==> src/rtl/mux_select_sequencer.sv <==
// Round-robin select sequencer for a 4-to-1 mux: dwells on each enabled channel,
// samples the fed-back mux output into a frame register, and pulses frame_valid.
//
// state | meaning
// IDLE  | waiting for start; select, frame hold their last values
// HOLD  | dwelling on channel `select`; sample m_in on the last dwell cycle
// DONE  | frame_valid pulse cycle; returns to IDLE unconditionally
module mux_select_sequencer #(
  parameter int DWELL = 4
) (
  input  logic       clock,
  input  logic       reset,
  input  logic       start,
  input  logic [3:0] enable_mask,
  input  logic       m_in,
  output logic [1:0] select,
  output logic       busy,
  output logic [3:0] frame,
  output logic       frame_valid
);

  typedef enum logic [1:0] {IDLE, HOLD, DONE} state_t;

  localparam logic [7:0] CNT_LAST = 8'(DWELL - 1);

  state_t     state;
  logic [7:0] cnt;
  logic [3:0] mask_q;
  logic [1:0] first_sel;
  logic [1:0] next_sel;
  logic       next_found;

  // Lowest enabled channel of the incoming mask, and the next higher enabled
  // channel above the current one in the latched mask (no wrap-around).
  always_comb begin
    first_sel  = 2'd0;
    next_sel   = select;
    next_found = 1'b0;
    for (int i = 3; i >= 0; i--) begin
      if (enable_mask[i]) first_sel = 2'(i);
      if (mask_q[i] && (i > int'(select))) begin
        next_sel   = 2'(i);
        next_found = 1'b1;
      end
    end
  end

  always_ff @(posedge clock) begin
    if (reset) begin
      state       <= IDLE;
      select      <= 2'b00;
      busy        <= 1'b0;
      frame       <= 4'b0000;
      frame_valid <= 1'b0;
      cnt         <= 8'd0;
      mask_q      <= 4'b0000;
    end else begin
      frame_valid <= 1'b0;
      case (state)
        IDLE: begin
          if (start) begin
            mask_q <= enable_mask;
            frame  <= 4'b0000;
            busy   <= 1'b1;
            if (|enable_mask) begin
              select <= first_sel;
              cnt    <= 8'd0;
              state  <= HOLD;
            end else begin
              frame_valid <= 1'b1;
              state       <= DONE;
            end
          end
        end
        HOLD: begin
          if (cnt == CNT_LAST) begin
            frame[select] <= m_in;
            cnt           <= 8'd0;
            if (next_found) begin
              select <= next_sel;
            end else begin
              frame_valid <= 1'b1;
              state       <= DONE;
            end
          end else begin
            cnt <= cnt + 8'd1;
          end
        end
        DONE: begin
          busy  <= 1'b0;
          state <= IDLE;
        end
        default: state <= IDLE;
      endcase
    end
  end

endmodule
==> config.mk <==
export PLATFORM = ihp-sg13g2
export DESIGN_NAME = mux_select_sequencer
export DESIGN_NICKNAME = d
export VERILOG_FILES = /design/src/rtl/mux_select_sequencer.sv
export SDC_FILE = /design/constraint.sdc
export NUM_CORES = 1
export LEC_CHECK = 0
export BUFFER_PORTS_ARGS = -buffer_cell sg13g2_buf_4
export CORE_AREA = 18 18 81 84
export CTS_CLUSTER_SIZE = 8
export DETAILED_ROUTE_END_ITERATION = 8
export DIE_AREA = 0 0 99 102
export GPL_TIMING_DRIVEN = 0
export PLACE_DENSITY = 0.84
export SETUP_SLACK_MARGIN = 0.15
export SLEW_MARGIN = 20
export SYNTH_ARGS = -nofsm -noshare
export SYNTH_HDL_FRONTEND = slang
export SYNTH_SLANG_ARGS = --single-unit
==> constraint.sdc <==
create_clock -name clock -period 1.91 [get_ports clock]
set_clock_uncertainty 0.2 [all_clocks]
set_input_delay 0.191 -clock clock [delete_from_list [all_inputs] [get_ports clock]]
set_output_delay 0.191 -clock clock [all_outputs]
set_load 0.02 [all_outputs]
[Word level (Yosys, flattened, before mapping)]
Index checks and enable logic that the tools add are counted.
Word-level totals
  bits in registers: 22
  input bits: 8
  output and inout bits: 8
  word-level logic and storage cells: 73
Cells by class
  add/sub/neg operators: 1
  order comparisons: 5
  equal/unequal tests: 9
  multiplexer cells: 37
  reductions and logical operators: 14
Operators with widths (count)
  $mux 2: 15
  $mux 8: 3
  $pmux 8 s2: 1
  $ne 2x2->1 const B: 5
  $mux 1: 9
  $reduce_and 3->1: 3
  $add 8x1->8 const B: 1
  $eq 8x2->1 const B: 1
  $mux 4: 2
  $pmux 2 s2: 2
  $pmux 4 s2: 1
  $reduce_and 6->1: 1
  $bwmux 4: 1
  $gt 2x2->1 const A: 2
  $logic_and 1x1->1: 4
  $ne 4x4->1 const B: 1
  $pmux 1 s2: 2
  $reduce_and 2->1: 2
  $reduce_bool 2->1: 2
  $reduce_or 4->1: 1
  $lt 2x3->1 const B: 1
  $demux 1 s2: 1
  $eq 2x1->1 const B: 1
  $eq 2x2->1 const B: 1
  other kinds (3): 3

[Depth between registers and ports, before layout]
Gate-level depths: netlist of the first run.
  word-level depth: 8
  depth in mapped cells: 6

[Worst setup path before layout of the first run]
Ideal clock, no wire load.
  path type: register -> register
  start: reg cnt[3]
  end: reg select[1]
  library setup time: 0.138 ns
  data arrival time: 0.968 ns
  slack: 0.603 ns
  cell stages (with the launch flop): 6
  path buffers: 0
  path through: dfrbpq_1 -> or4_1 -> nor4_2 -> or2_2 -> nand2_1 -> a221oi_1
On the way
  longest elaborated chain between the ends: 3
RTL lines
  start, declared: RTL line 27  | logic [7:0] cnt;
  start signal, assigned: RTL line 86  | cnt <= cnt + 8'd1;
  $eq 8x2->1: RTL line 76  | if (cnt == CNT_LAST) begin
  $ne 2x2->1 (no line)
  $reduce_and 6->1 (no line)
  end signal, assigned: RTL line 66  | select <= first_sel;
  end signal, assigned: RTL line 80  | select <= next_sel;
  end, declared: RTL line 16  | output logic [1:0] select,
Every way passes these cells.
A chain may end at the register's enable or synchronous reset.

[Worst setup path after layout of the first run]
  start: reg state[1]
  end: reg select[1]
On the way
  longest elaborated chain between the ends: 3
  elaborated cells on any way between the ends: 10
  those cells by class: eq/ne (6); mux (1); reduce/logical (3)
RTL lines
  start, declared: RTL line 26  | state_t state;
  start signal, assigned: RTL line 50  | state <= IDLE;
  start signal, assigned: RTL line 68  | state <= HOLD;
  start signal, assigned: RTL line 71  | state <= DONE;
  $eq 2x1->1 or $logic_not 2->1 (tied branches): RTL line 59  | case (state)
  $ne 4x4->1 (no line) (tied with other cells)
  $reduce_and 6->1 (no line)
Parallel ways exist; a longest one is shown, timed or not.

==> results of run 1 <==
## metal layers
layer / global-route usage / vias to the layer above / routed length (microns)
Metal1: - / 539 / -
Metal4: 0 / 0 / 148
Metal3: 0.0818 / 31 / 1420
Metal2: 0.155 / 436 / 2020
Metal5: 0 / - / 0
## power by group through the flow
stage	clock, mW	combinational (mW)	sequential (mW)
after floorplan	0	0.0463	0.631
after global placement	0	0.0768	0.629
after detailed placement	0	0.0811	0.630
after CTS	0.163	0.0881	0.618
after global routing	0.187	0.0999	0.618
final	0.154	0.0898	0.619
## cell type report
cell class,instances,share of cell area
multi-input combinational,97,0.367
timing repair buffer,22,0.122
clock inverter,3,0.00632
buffer,3,0.0112
inverter,9,0.0190
tie,21,0.0590
clock buffer,5,0.0176
sequential,21,0.398
## what timing repair did
item,4_1_cts,5_1_grt
hold buffers,5,0
endpoints found under the hold margin,7,0
setup endpoints to repair,0,0
## per-stage QoR
step	utilization	cell area, sq um	hold slack (ns)
floorplan	-	2210	0.0497
global placement	0.605	2420	0.0948
detailed placement	0.608	2440	0.108
CTS	0.644	2580	0.0180
global route	0.644	2580	0.00189
finish	0.644	2580	0.0288
## cell usage in the layout (no fill, tap or decap), types with 5 or more instances in the layout
cell type	netlist	routed
dlygate4sd3_1	0	5
dfrbpq_1	21	21
xnor2_1	6	6
buf_4	1	16
nor3_1	12	12
inv_1	9	12
nand3_1	7	7
tiehi	1	21
a21oi_1	9	9
nor2_1	17	17
nand2_1	13	13
buf_2	0	5
nor2b_1	5	5
## worst max-delay path, cell delays in order, from the launching register on
cell	delay [ns]
dfrbpq_1	0.19
buf_4	0.07
buf_1	0.13
nand2b_1	0.17
nor4_2	0.30
or2_2	0.19
nand2_1	0.06
a221oi_1	0.14
## logic make-up (layout without fill, tap and decap cells)
kind of cell	count (synthesis)	after routing	share of synthesized area
other cells	1	21	0.00352
compound gates	16	16	0.0766
xor+xnor	6	6	0.0423
buf+inv	12	42	0.0379
mux	4	4	0.0352
flops	21	21	0.499
simple gates	71	71	0.305
## cells in the mapped netlist, drive strengths merged
master  count
a21oi       9
a221oi      2
a22oi       1
and2        2
and3        1
and4        1
buf         3
dfrbpq     21
inv         9
mux2        4
nand2      13
nand2b      3
nand3       7
nand4       1
nor2       17
nor2b       5
nor3       12
nor4        3
o21ai       4
or2         4
or4         2
tiehi       1
xnor2       6
## worst paths after layout
check	from	end	slack (ns)	cells after the start
min	start	busy$_SDFFE_PP0P_	0.03	3
max reg2reg	state[1]$_SDFFE_PP0P_	select[1]$_SDFFE_PP0P_	0.31	7
max	state[1]$_SDFFE_PP0P_	select[1]$_SDFFE_PP0P_	0.31	7
min reg2reg	frame[0]$_SDFFE_PP0P_	frame[0]$_SDFFE_PP0P_	0.13	2
## registers in the layout (all words and copies together), names as in the netlist
| register | cells |
|---|---|
| mask_q | 3 |
| state | 2 |
| cnt | 8 |
| frame | 4 |
| select | 2 |
| frame_valid | 1 |
| busy | 1 |
==> results.ini, run 1 <==
[outcome]
status=finished, final reports clean

[critical_path]
path_class=flip-flop to flip-flop
cp-start-kind=flip-flop
cp.required_ns=1.78
worst_setup_path_end_kind=flip-flop
cp_max_fo=8
crit_arrival_ns=1.47

[die]
start_util=0.514
die_w_microns=99
rows=17
die_area_sq_um=10100
tap_cells=0
ioPinCount=16
core_area_sq_um=4010
die_h_microns=102

[placed_design]
dp_cells=168
dp_hpwl_microns=2810
place_congestion=0.452
portBuffers=15
post-place-ws_ns=0.350

[routing]
first_pass_iters=4
routed_wl_microns=3590
wl_per_cell_microns=19.8
drc=0
via_count=1006
ant_nets=0
drt_iter0_drc=70
vias_per_cell=5.56

[yosys]
yosysTopAreaCellShare=0.499
yosysTopAreaCell=dfrbpq_1
ys_warn_count=1
ys_seq_area_frac=0.499
ys_ff_latch=21
netlist_area_sq_um=2060
synth_area_leaders=dfrbpq_1, nor2_1, nor3_1, nand2_1, xnor2_1
netlist_instances=131
synth.distinct_cells=26
avgSynthCellArea_sq_um=15.7

[grt]
grt_overflow=0
grt_use_total=0.0574
grt_pass1_wl_microns=6130
antenna_found_initial=0
grt_max_degree=9
first_global_vias=1004

[clock_network]
clkTransAtPathRegs_ns=0.07
ctsResizeCount=0
cts_tree=done
clk_path_buf_depth=2
clkSinkCount=21
cts_made_buffers=5
post-cts-setup-buffers=0
htree_levels=2
root_buffer=buf_2
worstSkewPairLatency_ns=0.20

[timing]
hold_violations=0
worst_pin_slew_ns=0.284
fin_ws_ns=0.308
drv_slew=0
fin_crit_sh=0.839
setup_tns_ns=0
fmax_mhz=624
drv_fanout=0
rsz0062_at_grt=no
setup_violations=0
slew-limit-headroom=0.887
period_needed_ns=1.60

[power]
power_leakage_nw=103
power.total_mw=0.863
switchingPower_mw=0.159
p_comb_frac=0.104
vdd_drop_max_mv=2.11
internal-power_mw=0.704
p_seq_frac=0.718
pwr-share-clk=0.178
switching_share=0.184
p_per_area_nw_per_um2=334

[cells_and_area]
nNetsFinal=188
area_growth_syn_to_layout_pct=25.3
drive_gt1_frac=0.127
final_cells=181
nFillCells=202
multi_input_area_sq_um=947
regArea_sq_um=1030
antenna_cells=0

[job]
drv_cap=0

[worst_hold_path]
hp-class=input port to flip-flop

Power figures use the tool's default switching activity.
==> run 2, diff against run 1 <==
--- a/config.mk
+++ b/config.mk
@@ -6,12 +6,11 @@
 export NUM_CORES = 1
 export LEC_CHECK = 0
 export BUFFER_PORTS_ARGS = -buffer_cell sg13g2_buf_4
-export CORE_AREA = 18 18 81 84
+export CORE_UTILIZATION = 51
 export CTS_CLUSTER_SIZE = 8
 export DETAILED_ROUTE_END_ITERATION = 8
-export DIE_AREA = 0 0 99 102
 export GPL_TIMING_DRIVEN = 0
-export PLACE_DENSITY = 0.84
+export PLACE_DENSITY = 0.85
 export SETUP_SLACK_MARGIN = 0.15
 export SLEW_MARGIN = 20
 export SYNTH_ARGS = -nofsm -noshare
==> constraint.sdc (replaced) <==
create_clock -name clock -period 1.4 [get_ports clock]
set_clock_uncertainty 0.2 [all_clocks]
set_input_delay 0.14 -clock clock [delete_from_list [all_inputs] [get_ports clock]]
set_output_delay 0.14 -clock clock [all_outputs]
set_load 0.02 [all_outputs]
==> run 2 against run 1 <==
  * The flow now finishes with violations (hold timing)
  * Critical path depth shrank 1
  * Clock power grew 38%
  * Largest cell class unchanged
  * Highest routed layer unchanged
  * Worst setup slack lost 0.26 ns
  * Sequential share of layout area shrank 2.2 points
==> results.ini, run 2 (same netlist as run 1, synthesis figures left out) <==
[grt]
grtUsagemetal4=0.00567  ; +0.00567
grt_use_metal3=0.0836  ; +0.00180
antenna_found_initial=0  ; unchanged
grt_overflow=0  ; unchanged
top_usage_layer=Metal2
metal2_usage=0.174  ; +0.0191
grt_max_degree=9  ; unchanged
grt_pass1_wl_microns=6390  ; +4.2%
first_global_vias=1034  ; +3.0%
grt_use_total=0.0627  ; +0.00533

[outcome]
status=complete, but fails checks
violations=hold timing

[clock_network]
clk_path_buf_depth=2  ; unchanged
root_buffer=buf_2
cts_made_buffers=5  ; unchanged
htree_levels=2  ; unchanged
cts_tree=done
clkTransAtPathRegs_ns=0.07  ; about the same
holdBufCountCts=5  ; unchanged
clkSinkCount=21  ; unchanged
worstSkewPairLatency_ns=0.20  ; about the same

[timing]
period_needed_ns=1.35  ; -0.247 ns
drv_fanout=0  ; unchanged
rsz0062_at_grt=yes
drv_slew=0  ; unchanged
hold_violations=1  ; +1
worst_pin_slew_ns=0.287  ; +0.00366 ns
slew-limit-headroom=0.885  ; -0.00146
setup_tns_ns=0  ; unchanged
holdWs_ns=-0.0479  ; -0.0768 ns
fmax_mhz=738  ; +18%
setup_violations=0  ; unchanged
fin_ws_ns=0.0453  ; -0.263 ns
fin_crit_sh=0.968  ; +0.129

[placed_design]
dp_hpwl_microns=2810  ; +0.20%
dp_cells=168  ; unchanged
place_congestion=0.436  ; -3.6%
portBuffers=15  ; unchanged
post-place-ws_ns=-0.142  ; -0.492 ns
place_area_sq_um=2450  ; +0.52%

[routing]
routed_wl_microns=4030  ; +12%
ant_nets=0  ; unchanged
drc=0  ; unchanged
drt_iter0_drc=158  ; +130%
first_pass_iters=4  ; unchanged
wl_per_cell_microns=20.9  ; +5.2%
vias_per_cell=5.78  ; +3.9%
via_count=1115  ; +11%

[cells_and_area]
multi_input_area_sq_um=998  ; +5.4%
final_cells=193  ; +6.6%
drive_gt1_frac=0.218  ; +0.0905
area_growth_syn_to_layout_pct=34.0
final_cell_mix=tiehi, nor2_1, dfrbpq_1, buf_4
layout_commonest_cell=tiehi
reg_top3=cnt (8), frame (4), mask_q (3)
nFillCells=153  ; -24%
fin_util=0.726  ; +0.0823
largest_reg_flops=8  ; unchanged
max_flop_register=cnt
stdcell_area_sq_um=2760  ; +7.0%
regArea_sq_um=1040  ; +1.1%
antenna_cells=0  ; unchanged
nNetsFinal=200  ; +6.4%

[die]
die_area_sq_um=9720  ; -3.8%
die_h_microns=98.6  ; -3.4%
tap_cells=0  ; unchanged
ioPinCount=16  ; unchanged
die_w_microns=98.6  ; -0.43%
start_util=0.542  ; +0.0280
rows=16  ; -1
core_area_sq_um=3800  ; -5.2%

[power]
p_per_area_nw_per_um2=432  ; +29%
power.total_mw=1.19  ; +38%
vdd_drop_max_mv=4.48  ; +110%
power_leakage_nw=85.4  ; -17%

[critical_path]
r2r_slack_ns=0.05  ; -0.26 ns
worst_setup_path_end_kind=flip-flop
path_class=flip-flop to flip-flop
crit_arrival_ns=1.23  ; -0.24 ns
cp_max_fo=4  ; -4
cp.required_ns=1.27  ; -0.51 ns
cp-start-kind=flip-flop

[worst_hold_path]
hp-class=input port to flip-flop

[job]
drv_cap=0  ; unchanged

==> run 2: per-layer routing <==
| layer | vias up | wire, microns |
|---|---|---|
| Metal5 | - | 0 |
| Metal4 | 0 | 409 |
| Metal3 | 72 | 1390 |
| Metal2 | 480 | 2230 |
| Metal1 | 563 | - |
==> run 2: area by class of cell <==
| type | instances | area share |
|---|---|---|
| multi-input cells | 97 | 0.361 |
| tie cells | 21 | 0.0552 |
| repair buffers | 34 | 0.152 |
| clock buffers | 5 | 0.0164 |
| plain buffers | 3 | 0.0145 |
| flip-flops and latches | 21 | 0.376 |
| clock inverters | 3 | 0.00591 |
| inverters | 9 | 0.0177 |
==> run 2: worst paths after layout <==
path | from | cells past startpoint | end
max | cnt[4]$_SDFFE_PP0P_ | 6 | frame[2]$_SDFFE_PP0P_
max reg2reg | cnt[4]$_SDFFE_PP0P_ | 6 | frame[2]$_SDFFE_PP0P_
min reg2reg | mask_q[2]$_SDFFE_PP0P_ | 2 | mask_q[2]$_SDFFE_PP0P_
min | start | 3 | busy$_SDFFE_PP0P_
==> run 2: what timing repair did <==
| action | 4_1_cts | 5_1_grt |
|---|---|---|
| pin swaps | 6 | 7 |
| endpoints found under the setup margin | 10 | 11 |
| endpoints found under the hold margin | 8 | 1 |
| setup buffers | 9 | 3 |
| resized for setup | 8 | 11 |
==> run 2: critical path, cell delays in order, from the launching register on <==
cell	delay [ns]
dfrbpq_2	0.20
or4_1	0.24
nor4_2	0.17
buf_2	0.13
nand3_1	0.09
mux2_1	0.14
nor2_1	0.06
==> run 2: report_power, final <==
part	switching [mW]	total [mW]	internal, mW
logic	0.0735	0.133	0.0594
clock network	0.134	0.212	0.0779
registers	0.0152	0.848	0.832
total	0.222	1.19	0.970
==> run 3, diff against run 2 <==
--- a/config.mk
+++ b/config.mk
@@ -5,7 +5,7 @@
 export SDC_FILE = /design/constraint.sdc
 export NUM_CORES = 1
 export LEC_CHECK = 0
-export BUFFER_PORTS_ARGS = -buffer_cell sg13g2_buf_4
+export BUFFER_PORTS_ARGS = -buffer_cell sg13g2_buf_2
 export CORE_UTILIZATION = 51
 export CTS_CLUSTER_SIZE = 8
 export DETAILED_ROUTE_END_ITERATION = 8
==> run 3 against run 2 <==
  * The run now ends clean
  * Routed wire length shrank 5.7%
  * Cell area decreased by 1.2%
  * Largest cell class unchanged
  * Sequential share of layout area is 0.41 points higher
  * Critical path depth is the same
  * Die area unchanged
  * Cell count grew 1.0%
==> results.ini, run 3 (same netlist as run 1, synthesis figures left out) <==
[die]
ioPinCount=16  ; unchanged
die_area_sq_um=9720  ; unchanged
rows=16  ; unchanged
start_util=0.542  ; unchanged
core_area_sq_um=3800  ; unchanged
tap_cells=0  ; unchanged
die_h_microns=98.6  ; unchanged
die_w_microns=98.6  ; unchanged

[job]
drv_cap=0  ; unchanged

[timing]
fin_crit_sh=0.980  ; +0.0123
rsz0062_at_grt=yes
worst_pin_slew_ns=0.283  ; -0.00446 ns
drv_slew=0  ; unchanged
period_needed_ns=1.37  ; +0.0173 ns
holdWs_ns=0.00632  ; +0.0543 ns
fmax_mhz=729  ; -1.3%
drv_fanout=0  ; unchanged
fin_ws_ns=0.0281  ; -0.0173 ns
setup_violations=0  ; unchanged
hold_violations=0  ; -1
slew-limit-headroom=0.887  ; +0.00178

[cells_and_area]
layout_commonest_cell=buf_2
final_cell_mix=buf_2, tiehi, nor2_1, dfrbpq_1
antenna_cells=0  ; unchanged
max_flop_register=cnt
area_growth_syn_to_layout_pct=32.3
final_cells=195  ; +1.0%
reg_top3=cnt (8), frame (4), mask_q (3)
largest_reg_flops=8  ; unchanged
nNetsFinal=202  ; +1.0%
drive_gt1_frac=0.215  ; -0.00223

[power]
p_per_area_nw_per_um2=438  ; +1.4%
vdd_drop_max_mv=2.60  ; -42%
power.total_mw=1.19  ; about the same
power_leakage_nw=83.9  ; -1.8%

[routing]
drt_iter0_drc=69  ; -56%
ant_nets=0  ; unchanged
routed_wl_microns=3800  ; -5.7%
dr_wl_metal3_microns=1510  ; +8.7%
metal4WireLength_microns=45  ; -89%
via_count=1063  ; -4.7%
drc=0  ; unchanged
wl_metal2_microns=2240  ; +0.49%
first_pass_iters=4  ; unchanged
wl_per_cell_microns=19.5  ; -6.7%
vias_per_cell=5.45  ; -5.6%

[critical_path]
cp.required_ns=1.26  ; about the same
worst_setup_path_end_kind=flip-flop
cp-start-kind=flip-flop
crit_arrival_ns=1.23  ; about the same
path_class=flip-flop to flip-flop
cp_max_fo=5  ; +1

[clock_network]
clk_path_buf_depth=2  ; unchanged
clkSinkCount=21  ; unchanged
clkTransAtPathRegs_ns=0.07  ; about the same
worstSkewPairLatency_ns=0.21  ; about the same
cts_tree=done
htree_levels=2  ; unchanged
root_buffer=buf_2
cts_made_buffers=5  ; unchanged

[grt]
grt_overflow=0  ; unchanged
grt_max_degree=9  ; unchanged
antenna_found_initial=0  ; unchanged
first_global_vias=1040  ; +0.58%
grt_use_total=0.0576  ; -0.00510
grt_pass1_wl_microns=6080  ; -4.9%

[placed_design]
dp_hpwl_microns=2660  ; -5.6%
place_congestion=0.436  ; unchanged
dp_cells=168  ; unchanged
portBuffers=15  ; unchanged
post-place-ws_ns=-0.160  ; -0.0172 ns

[outcome]
status=finished, final reports clean

[worst_hold_path]
hp-class=input port to flip-flop

-- run 3: changes by cell type in the layout (fill, tap and decap cells not counted), sizes merged --
cell / before / now
buf: 37 / 38
dlygate4sd3: 5 / 6
-- run 3: worst max-delay path, cell delays in order, from the launching register on --
cell,delay (ns)
dfrbpq_2,0.20
or4_1,0.22
nor4_2,0.17
buf_1,0.11
or2_2,0.11
nand2_2,0.05
a221oi_1,0.15
-- run 3: worst paths after layout --
path,start,slack [ns],endpoint,cells past startpoint
worst max-delay path,cnt[4]$_SDFFE_PP0P_,0.03,select[1]$_SDFFE_PP0P_,6
worst min register to register,busy$_SDFFE_PP0P_,0.12,busy$_SDFFE_PP0P_,2
worst max register to register,cnt[4]$_SDFFE_PP0P_,0.03,select[1]$_SDFFE_PP0P_,6
worst min-delay path,start,0.006,state[0]$_SDFFE_PP0P_,5
-- run 3: where the power goes --
group | internal [mW] | switching (mW)
clock network | 0.0778 | 0.137
registers | 0.832 | 0.0129
logic | 0.0567 | 0.0776
-- run 3: cell type report --
cell class,count,area (sq um)
fillers,166,1080
repair buffers,36,386
inverters,9,49.0
clock inverters,3,16.3
flip-flops and latches,21,1040
tie cells,21,152
plain buffers,3,39.9
multi-input cells,97,1000
clock buffers,5,45.4
-- run 3: per-layer routing --
layer,up-vias,track usage,share of wire
Metal1,565,-,-
Metal3,12,0.0778,0.40
Metal5,-,0,0
Metal4,0,0,0.012
Metal2,486,0.164,0.59
-- run 3: what timing repair did --
action | in CTS | in global routing
pin swaps | 5 | 5
hold buffers | 6 | 0
endpoints found under the hold margin | 8 | 0
setup buffers | 9 | 4
gates resized for setup | 7 | 13
setup endpoints to repair | 10 | 16
-- run 3: metrics by stage --
stage | area (sq um) | util | setup TNS (ns)
finish | 2730 | 0.717 | 0
global route | 2730 | 0.717 | -0.0389
CTS | 2610 | 0.688 | 0
detailed placement | 2370 | 0.623 | -0.550
global placement | 2360 | 0.619 | 0
floorplan | 2220 | - | 0
